File: config.mk
export PLATFORM = asap7
export DESIGN_NAME = addr_load_seq
export DESIGN_NICKNAME = d
export VERILOG_FILES = /design/src/rtl/addr_load_seq_pkg.sv /design/src/rtl/addr_load_seq.sv
export SDC_FILE = /design/constraint.sdc
export NUM_CORES = 1
export LEC_CHECK = 0
export BUFFER_PORTS_ARGS = -buffer_cell BUFx2_ASAP7_75t_R
export CORE_MARGIN = 2
export CORE_UTILIZATION = 48
export CORNER = TC
export DETAILED_ROUTE_END_ITERATION = 8
export PLACE_DENSITY = 0.77
export SYNTH_ARGS = -nofsm -noshare
export SYNTH_HDL_FRONTEND = slang
export SYNTH_SLANG_ARGS = --single-unit
File: constraint.sdc
# times in ps, capacitances in fF
create_clock -name clk -period 310 [get_ports clk]
set_clock_uncertainty 5 [all_clocks]
set_input_delay 62 -clock clk [delete_from_list [all_inputs] [get_ports clk]]
set_output_delay 62 -clock clk [all_outputs]
set_load 5 [all_outputs]
File: src/rtl/addr_load_seq_pkg.sv
// Shared encodings for the address-register load sequencer: enable codes,
// operand modes and FSM state encoding.
package addr_load_seq_pkg;

  localparam logic [1:0] EN_HOLD = 2'b00;
  localparam logic [1:0] EN_LDNA = 2'b01;
  localparam logic [1:0] EN_LDB  = 2'b10;
  localparam logic [1:0] EN_SHL  = 2'b11;

  typedef enum logic [1:0] {
    MODE_DIRECT = 2'b00,
    MODE_LONG   = 2'b01,
    MODE_SHORT  = 2'b10,
    MODE_RSV    = 2'b11
  } mode_t;

  typedef enum logic [2:0] {
    S_IDLE   = 3'd0,
    S_LDNA   = 3'd1,
    S_CLR    = 3'd2,
    S_WAIT_B = 3'd3,
    S_LOAD_B = 3'd4,
    S_SHIFT  = 3'd5,
    S_DONE   = 3'd6
  } state_t;

  // Enable code seen by the address register in each state.
  function automatic logic [1:0] en_decode(input state_t s);
    case (s)
      S_LDNA, S_CLR: return EN_LDNA;
      S_LOAD_B:      return EN_LDB;
      S_SHIFT:       return EN_SHL;
      default:       return EN_HOLD;
    endcase
  endfunction

endpackage

File: src/rtl/addr_load_seq.sv
// Drives the enable code of the address register so it ends up holding either
// a direct Na address or an address assembled MSB-first from operand bytes.
module addr_load_seq
  import addr_load_seq_pkg::*;
#(
  parameter int ADDR_W = 18,
  parameter int BYTE_W = 8,
  parameter int NBYTES = (ADDR_W + BYTE_W - 1) / BYTE_W
) (
  input  logic              clk,
  input  logic              rst,
  input  logic              start,
  input  logic [1:0]        mode,
  input  logic [ADDR_W-1:0] na_in,
  input  logic              abort,
  input  logic [BYTE_W-1:0] byte_in,
  input  logic              byte_valid,
  output logic              byte_ready,
  output logic [1:0]        enables,
  output logic [ADDR_W-1:0] na_out,
  output logic [BYTE_W-1:0] ins_out,
  output logic              busy,
  output logic              done,
  output logic              err
);

  localparam int CNT_W = $clog2(NBYTES + 1);

  state_t            r_state;
  state_t            w_next;
  logic [CNT_W-1:0]  r_cnt;
  logic [ADDR_W-1:0] r_na;
  logic [BYTE_W-1:0] r_byte;
  logic              r_err;
  logic              w_start_acc;
  logic              w_accept;

  // abort overrides both a new start and a byte handshake
  assign w_start_acc = (r_state == S_IDLE) && start && !abort;
  assign w_accept    = (r_state == S_WAIT_B) && byte_valid && !abort;

  always_comb begin
    w_next = r_state;
    case (r_state)
      S_IDLE: begin
        if (w_start_acc) begin
          case (mode)
            MODE_DIRECT: w_next = S_LDNA;
            MODE_LONG,
            MODE_SHORT:  w_next = S_CLR;
            default:     w_next = S_DONE;
          endcase
        end
      end
      S_LDNA:   w_next = S_DONE;
      S_CLR:    w_next = S_WAIT_B;
      S_WAIT_B: if (w_accept) w_next = S_LOAD_B;
      S_LOAD_B: w_next = (r_cnt == '0) ? S_DONE : S_SHIFT;
      S_SHIFT:  w_next = S_WAIT_B;
      S_DONE:   w_next = S_IDLE;
      default:  w_next = S_IDLE;
    endcase
    if (abort && (r_state != S_IDLE)) w_next = S_IDLE;
  end

  always_ff @(posedge clk) begin
    if (rst) begin
      r_state <= S_IDLE;
      r_cnt   <= '0;
      r_na    <= '0;
      r_byte  <= '0;
      r_err   <= 1'b0;
    end else begin
      r_state <= w_next;
      if (w_start_acc) begin
        r_na  <= na_in;
        r_err <= (mode == MODE_RSV);
        case (mode)
          MODE_LONG:  r_cnt <= CNT_W'(NBYTES);
          MODE_SHORT: r_cnt <= CNT_W'(2);
          default:    r_cnt <= '0;
        endcase
      end
      if (w_accept) begin
        r_byte <= byte_in;
        if (r_cnt != '0) r_cnt <= r_cnt - 1'b1;
      end
    end
  end

  // Outputs depend on the state register only, so each code is held a full cycle.
  assign enables    = en_decode(r_state);
  assign byte_ready = (r_state == S_WAIT_B);
  assign na_out     = (r_state == S_LDNA) ? r_na : '0;
  assign ins_out    = (r_state == S_LOAD_B) ? r_byte : '0;
  assign busy       = (r_state != S_IDLE);
  assign done       = (r_state == S_DONE);
  assign err        = (r_state == S_DONE) && r_err;

endmodule

==> flow_metrics.env, run 1 <==
export IMPL_areaGrowthSynthToFinish_pct=28.10
export IMPL_cp_top_family="flip-flops"
export IMPL_wl_um=554
export IMPL_max_freq_ghz=3.232
export IMPL_critPathKind="reg -> out"
export IMPL_crit_fanout=9
export IMPL_core_um2=50.04
export IMPL_htreeDepth=2
export IMPL_slowest_stage="DFFHQNx1"
export IMPL_grt_start_max_net_pins=43
export IMPL_antenna_cells=0
export IMPL_vias=1927
export IMPL_yosys_warnings=1
export IMPL_syn_nets=218
export IMPL_fin_nets=288
export IMPL_wl_m3_um=239
export IMPL_clk_latency_ps=51
export IMPL_critPathRequiredTime_ps=243
export IMPL_drtPass1Iterations=2
export IMPL_endpoint_kind="output port"
export IMPL_path_buf_inv=2
export IMPL_yosysSeqAreaShare=0.3738
export IMPL_grtUsageTotal=0.05304
export IMPL_vdd_drop_max_mv=2.198
export IMPL_instances_no_fill=308
export IMPL_clockRootBuffer="BUFx2"
export IMPL_placed_cells=292
export IMPL_startpoint_type="register"
export IMPL_slowest_delay_ps=70
export IMPL_syn_area_um2=24.96
export IMPL_synthCells=185
export IMPL_slew_violations=0
export IMPL_wl_m2_um=200
export IMPL_ant_nets=0
export IMPL_drive_gt1_frac=0.5117
export IMPL_run_status="finished clean"
export IMPL_min_period_ps=309.4
export IMPL_yosysUniqueCellTypes=30
export IMPL_grt_pass1_vias=1825
export IMPL_worst_slew_pin_slew_ps=68.35
export IMPL_finalCritPeriodShare=0.9981
export IMPL_p_leak_nw=30.77
export IMPL_path_cells="BUFx3, OR2x6, NOR2x1, BUFx2"
export IMPL_relSlewSlack=0.7864
export IMPL_ios=65
export IMPL_start_util=0.4988
export IMPL_ys_ff_latch=32
export IMPL_arrival_ps=242
export IMPL_place_congestion=0.5188
export IMPL_cts_num_sinks=32
export IMPL_hold_viol=0
export IMPL_gr_total_overflow=0
export IMPL_rsz0062_at_grt="yes"
export IMPL_drtIter0Drc=60
export IMPL_setup_viol=0
export IMPL_wl_per_cell_um=1.799
export IMPL_hpwlAfterDp_um=409.9
export IMPL_die_y_um=11.21
export IMPL_dr_wl_m4_um=72
export IMPL_p_per_area_nw_per_um2=8807
export IMPL_drc_errors=0
export IMPL_path_clk_slew_ps=31
export IMPL_die_w_um=11.21
export IMPL_cts_tree="built"
export IMPL_drv_cap=0
export IMPL_cts_max_path_buffers=2
export IMPL_port_buffers=64
export IMPL_routed_via_density=6.256
export IMPL_synth_avg_cell_area_um2=0.1349
export IMPL_dieArea_um2=125.7
export IMPL_tns_ps=0
export IMPL_grt_pass1_wl_um=857
export IMPL_hp_class="in -> reg"
export IMPL_numCtsBuffers=5
export IMPL_rows=26
[kinds of logic after synthesis]
family | count (synthesis) | synth area share
flip-flops | 32 | 0.3738
AND/OR/NAND/NOR | 75 | 0.2728
XOR/XNOR | 1 | 0.006425
AO/OA/AOI/OAI | 49 | 0.2348
buffers and inverters | 28 | 0.1121
[cell usage in the layout, fill, tap and decap left out]
cell,n
AO21x1,5
OA21x2,4
BUFx3,25
INVx1,9
NOR2x1,25
OR3x1,5
NAND3x2,1
OAI22x1,1
NOR2x2,2
OR4x1,1
INVx5,1
AND2x2,2
BUFx4f,2
AOI211x1,1
BUFx6f,9
AO32x1,1
INVx2,1
AOI21x1,5
BUFx2,51
INVx3,1
OA211x2,27
OR5x1,1
OR3x2,1
AND3x1,5
XOR2x2,1
AO221x1,1
AO211x2,1
NAND2x1,31
DFFHQNx1,32
OR2x6,1
OAI21x1,2
AO31x2,1
[layout make-up]
class / instances / area, um^2
clock buffer: 7 / 0.5978
timing repair buffer: 80 / 6.853
clock inverter: 1 / 0.07290
sequential: 32 / 9.331
inverter: 11 / 0.5540
fill: 273 / 18.06
multi-input combinational: 125 / 13.05
tap: 52 / 1.516
[metal layers]
metal  up-vias  global-route usage  part of all wire
M4          42             0.03432              0.13
M5           0             0.02935             0.076
M1         767                   -                 -
M2         988              0.1033              0.36
M6           0                   0                 0
M3         130             0.09537              0.43
M7           -                   0                 0
[synth_stat cells, drive strengths merged]
cell    number  area share
BUF         17       0.090
XOR2         1      0.0064
OR5          1      0.0047
AND3         5       0.018
OR3          6       0.021
AO31         1      0.0093
OR2          1      0.0035
NAND2       31        0.11
NAND3        1       0.012
AND2         2      0.0070
DFFHQN      32        0.37
AO211        1      0.0093
AO32         1      0.0047
AO221        1      0.0058
OA21         4       0.016
OAI22        1      0.0058
AOI211       1      0.0070
AO21         5       0.018
OAI21        2      0.0093
OR4          1      0.0041
NOR2        27       0.095
INV         11       0.022
OA211       27        0.13
AOI21        5       0.023
[repair_timing]
action	in CTS	in global routing
endpoints found under the hold margin	0	0
pin swaps	1	0
endpoints found under the setup margin	26	27
cloned	2	1
setup buffers	2	3
hold buffers	0	0
gates resized for setup	24	18
[path summary, 6_finish.rpt]
path	slack, ps	from	cells after the start	to
max	0.6	r_state[2]	4	ins_out[0]
min	17	rst	2	r_err
max reg2reg	36	r_state[2]	7	r_byte[1]
min reg2reg	57	r_err	1	r_err
[through the flow]
step | area (um^2) | hold slack, ps | power, mW | utilization | setup slack [ps]
2_1_floorplan | 24.96 | 50.43 | 0.1978 | - | 13.59
3_3_place_gp | 29.66 | 56.42 | 0.2068 | 0.5927 | 43.83
3_5_place_dp | 29.66 | 56.66 | 0.2071 | 0.5927 | 44.20
4_1_cts | 31.17 | 16.55 | 0.2785 | 0.6230 | 1.086
5_1_grt | 31.97 | 15.07 | 0.2892 | 0.6390 | -8.186
6_report | 31.97 | 17.04 | 0.2816 | 0.6390 | 0.6003
[power breakdown]
part           internal [mW]  switching, mW  leakage (nW)
Sequential             0.132        0.00690          7.13
Clock                 0.0294         0.0433         0.691
Combinational         0.0345         0.0350          23.0
Total                  0.196         0.0851          30.8
[flip-flops by register name, summed over array words and instances (netlist names)]
register,count
r_state,3
r_na,18
r_byte,8
r_err,1
r_cnt,2
Note: power is estimated with default switching activity, not from simulation.
==> run 2, diff against run 1 <==
- clock period: 310 -> 391 ps (I/O delays scaled with it)
==> run 2 against run 1 <==
  * Global-route usage shrank 0.12 points
  * Total power shrank 13%
  * Via count shrank 5.1%
  * Final cell count shrank 3.6%
  * Cell area shrank 4.9%
  * Die area is the same
  * Clock power grew 18%
  * Routed wire length shrank 4.7%
  * Highest routed layer unchanged
  * Sequential power shrank 20%
==> flow_metrics.env, run 2 (synthesized netlist as in run 1, its figures left out) <==
export IMPL_fillers=276
export IMPL_critPathKind="reg -> out"
export IMPL_grt_pass1_vias=1744
export IMPL_rows=26
export IMPL_routed_via_density=6.158
export IMPL_place_congestion=0.5294
export IMPL_die_y_um=11.21
export IMPL_vias=1829
export IMPL_placed_cells=289
export IMPL_ios=65
export IMPL_layout_common_cells="BUFx2, DFFHQNx1, NAND2x1"
export IMPL_drtPass1Iterations=2
export IMPL_antenna_cells=0
export IMPL_hold_viol=0
export IMPL_hold_buffers=0
export IMPL_cts_resized=0
export IMPL_utilization=0.6078
export IMPL_areaGrowthSynthToFinish_pct=21.85
export IMPL_hp_class="in -> reg"
export IMPL_cts_max_path_buffers=2
export IMPL_post_cts_setup_buffer_count=0
export IMPL_grt_pass1_wl_um=833
export IMPL_switching_share=0.2735
export IMPL_path_clk_slew_ps=33
export IMPL_drive_gt1_frac=0.4776
export IMPL_p_leak_nw=26.67
export IMPL_run_status="finished clean"
export IMPL_cts_tree="built"
export IMPL_gr_total_overflow=0
export IMPL_die_w_um=11.21
export IMPL_drtIter0Drc=42
export IMPL_layout_commonest_cell="BUFx2"
export IMPL_seqPwrFrac=0.453
export IMPL_arrival_ps=283
export IMPL_drc_errors=0
export IMPL_relSlewSlack=0.4764
export IMPL_dieArea_um2=125.7
export IMPL_drv_cap=0
export IMPL_p_clk_frac=0.349
export IMPL_grt_start_max_net_pins=43
export IMPL_largest_reg_flops=18
export IMPL_tns_ps=0
export IMPL_fin_nets=277
export IMPL_setup_viol=0
export IMPL_start_util=0.4988
export IMPL_numCtsBuffers=5
export IMPL_instances_no_fill=297
export IMPL_finalCritPeriodShare=0.9367
export IMPL_worst_slew_pin_slew_ps=167.6
export IMPL_clockRootBuffer="BUFx2"
export IMPL_slew_violations=0
export IMPL_min_period_ps=366.2
export IMPL_critPathRequiredTime_ps=308
export IMPL_htreeDepth=2
export IMPL_crit_fanout=18
export IMPL_regMostFlops="r_na"
export IMPL_clk_latency_ps=51
export IMPL_wl_per_cell_um=1.778
export IMPL_p_switching_uw=66.97
export IMPL_ant_nets=0
export IMPL_p_int_uw=177.9
export IMPL_core_um2=50.04
export IMPL_wl_um=528
export IMPL_largestRegisters="r_na x18, r_byte x8, r_state x3"
export IMPL_vdd_drop_max_mv=3.023
export IMPL_combPwrFrac=0.198
export IMPL_endpoint_kind="output port"
export IMPL_p_per_area_nw_per_um2=8051
export IMPL_grtUsageTotal=0.05186
export IMPL_cts_num_sinks=32
export IMPL_hpwlAfterDp_um=410.3
export IMPL_port_buffers=64
export IMPL_max_freq_ghz=2.730
export IMPL_rsz0062_at_grt="no"
export IMPL_startpoint_type="register"
-- run 2: changes by cell type in the layout (fill, tap and decap cells not counted), sizes merged --
cell	before	now
BUF	87	76
-- run 2: layer usage --
layer	wire, um	vias up	global-route usage
M7	0	-	0
M6	0	0	0
M5	44	0	0.02606
M4	69	41	0.03849
M3	222	107	0.09340
M2	192	936	0.09872
M1	-	745	-
-- run 2: area by class of cell --
| type | count | area (um^2) | area share |
|---|---|---|---|
| clock buffer | 7 | 1.006 | 0.03308 |
| sequential | 32 | 9.331 | 0.3068 |
| timing repair buffer | 69 | 5.103 | 0.1678 |
| inverter | 11 | 0.5540 | 0.01822 |
| multi-input combinational | 125 | 12.83 | 0.4219 |
| tap | 52 | 1.516 | 0.04986 |
| clock inverter | 1 | 0.07290 | 0.002397 |
-- run 2: stage by stage --
| step | hold slack, ps | setup slack (ps) | cell area (um^2) | total power [mW] |
|---|---|---|---|---|
| floorplan | 50.43 | 78.39 | 24.96 | 0.1569 |
| global placement | 57.25 | 78.76 | 29.34 | 0.1632 |
| detailed placement | 57.60 | 75.74 | 29.34 | 0.1637 |
| CTS | 31.89 | 23.95 | 30.41 | 0.2454 |
| global route | 28.46 | 8.410 | 30.41 | 0.2516 |
| finish | 32.74 | 24.76 | 30.41 | 0.2449 |
-- run 2: power by group through the flow --
| stage | clock (mW) | sequential [mW] | combinational [mW] |
|---|---|---|---|
| 6_report | 0.0855 | 0.111 | 0.0484 |
| 5_1_grt | 0.0895 | 0.111 | 0.0508 |
| 4_1_cts | 0.0857 | 0.111 | 0.0487 |
| 3_5_place_dp | 0 | 0.115 | 0.0484 |
| 3_3_place_gp | 0 | 0.115 | 0.0480 |
| 2_1_floorplan | 0 | 0.114 | 0.0426 |
-- run 2: path summary, 6_finish.rpt --
path | cells after the start | startpoint | endpoint | slack [ps]
worst max register to register | 6 | r_state[0] | r_na[14] | 76
worst min register to register | 1 | r_err | r_err | 56
worst min-delay path | 2 | rst | r_err | 33
worst max-delay path | 4 | r_state[0] | na_out[17] | 25
-- run 2: worst max-delay path: stages, from the launching register on --
cell      delay, ps
DFFHQNx1         94
OR3x1            44
BUFx3            39
NOR2x1           17
BUFx2            30
==> run 3, diff against run 2 <==
- CORE_ASPECT_RATIO: not set -> 1.4
- CORE_MARGIN: 2 -> not set
==> run 3 against run 2 <==
  * Maximum frequency is 2.0% lower
  * Hold slack better by 0.28 ps
  * Cell area fell by 0.38%
  * Register-to-register slack worse by 3 ps
  * Global-route usage is 1.6 points higher
  * Clock-buffer cell count rose by 1
  * Sequential power about the same
  * Non-clock buffer count shrank 1
  * Worst setup slack worse by 7.6 ps
  * Utilization decreased by 0.93 points
  * Critical path type unchanged
  * Critical endpoint is now na_out[5]
  * Highest routed layer unchanged
==> flow_metrics.env, run 3 (synthesized netlist as in run 1, its figures left out) <==
export IMPL_drive_gt1_frac=0.4795
export IMPL_drtIter0Drc=29
export IMPL_max_freq_ghz=2.675
export IMPL_cp_top_family="buffers and inverters"
export IMPL_routed_via_density=5.853
export IMPL_clockRootBuffer="BUFx2"
export IMPL_hold_buffers=0
export IMPL_rsz0062_at_grt="no"
export IMPL_critPathRequiredTime_ps=308
export IMPL_crit_fanout=18
export IMPL_dpl_cell_area_um2=29.66
export IMPL_finalPower_uw=213.3
export IMPL_layout_commonest_cell="BUFx2"
export IMPL_areaGrowthSynthToFinish_pct=21.38
export IMPL_hp_start="rst"
export IMPL_run_status="finished clean"
export IMPL_startpoint_type="register"
export IMPL_critPathKind="reg -> out"
export IMPL_antenna_cells=0
export IMPL_cts_max_path_buffers=2
export IMPL_placed_cells=298
export IMPL_die_w_um=8.094
export IMPL_min_period_ps=373.9
export IMPL_cts_resized=0
export IMPL_start_util=0.4931
export IMPL_grt_start_max_net_pins=36
export IMPL_utilization=0.5985
export IMPL_drc_errors=0
export IMPL_port_buffers=64
export IMPL_reg2reg_from="r_state[0]"
export IMPL_p_per_area_nw_per_um2=7040
export IMPL_largestRegisters="r_na x18, r_byte x8, r_state x3"
export IMPL_slowest_delay_ps=88
export IMPL_crit_start="r_state[1]"
export IMPL_hold_viol=0
export IMPL_vias=1791
export IMPL_hpwlAfterDp_um=346.4
export IMPL_dp_slack_ps=69.68
export IMPL_relSlewSlack=0.4869
export IMPL_dr_wl_m4_um=42
export IMPL_grtUsageTotal=0.06820
export IMPL_cp_num_cells=5
export IMPL_slew_violations=0
export IMPL_rows=31
export IMPL_reg2reg_depth=5
export IMPL_r2r_end="r_na[10]"
export IMPL_drtPass1Iterations=3
export IMPL_slowest_stage="DFFHQNx1"
export IMPL_instances_no_fill=306
export IMPL_vdd_drop_max_mv=1.662
export IMPL_path_clk_slew_ps=30
export IMPL_drv_cap=0
export IMPL_tns_ps=0
export IMPL_worst_slew_pin_slew_ps=164.2
export IMPL_endpoint_kind="output port"
export IMPL_fin_nets=276
export IMPL_holdPathStages=2
export IMPL_path_buf_inv=3
export IMPL_hold_end="r_err"
export IMPL_grt_pass1_vias=1779
export IMPL_fin_area_um2=30.30
export IMPL_p_leak_nw=25.94
export IMPL_ios=65
export IMPL_cts_num_sinks=32
export IMPL_ant_nets=0
export IMPL_cts_tree="built"
export IMPL_wl_um=454
export IMPL_numCtsBuffers=5
export IMPL_clk_latency_ps=50
export IMPL_core_um2=50.62
export IMPL_largest_reg_flops=18
export IMPL_regMostFlops="r_na"
export IMPL_whs_ps=33.03
export IMPL_dieArea_um2=85.25
export IMPL_die_y_um=10.53
export IMPL_gr_total_overflow=0
export IMPL_grt_pass1_wl_um=756
export IMPL_arrival_ps=291
export IMPL_reg2reg_slack_ps=73
export IMPL_post_cts_setup_buffer_count=0
export IMPL_place_congestion=0.5104
export IMPL_hp_class="in -> reg"
export IMPL_finalCritPeriodShare=0.9562
export IMPL_setup_ws_ps=17.14
export IMPL_wl_m2_um=169
export IMPL_wl_m3_um=208
export IMPL_layout_common_cells="BUFx2, NAND2x1, DFFHQNx1"
export IMPL_htreeDepth=2
export IMPL_setup_viol=0
export IMPL_wl_per_cell_um=1.484
export IMPL_path_cells="INVx2, OR3x1, BUFx3, NOR2x1, BUFx2"
run 3: power breakdown:
part | switching [mW] | internal [mW]
sequential | 0.00715 | 0.105
clock | 0.0315 | 0.0226
combinational | 0.0240 | 0.0228
total | 0.0626 | 0.151
run 3: per-layer routing:
metal | GRT usage | vias to the layer above | part of all wire
M1 | - | 742 | -
M2 | 0.1358 | 921 | 0.37
M3 | 0.1304 | 90 | 0.46
M4 | 0.02995 | 38 | 0.093
M5 | 0.03978 | 0 | 0.075
M6 | 0 | 0 | 0
M7 | 0 | - | 0
run 3: worst max path at each step:
| stage | to | slack, ps |
|---|---|---|
| floorplan | na_out[10] | 78 |
| global placement | na_out[13] | 73 |
| finish | na_out[5] | 17 |
| global route | na_out[5] | 4 |
| detailed placement | na_out[13] | 70 |
| CTS | na_out[13] | 8 |
run 3: layout make-up:
type	instances	area [um^2]
Fill cell	278	20.32
Clock buffer	8	0.6269
Multi-Input combinational cell	125	12.83
Tap cell	62	1.808
Timing Repair Buffer	68	5.132
Sequential cell	32	9.346
Inverter	11	0.5540
run 3: worst reg2reg max path: cells and delay by family (launching register included):
kind	cells	stage delay, ps
compound gates	1	28
buf+inv	1	49
flops	1	106
simple gates	3	119
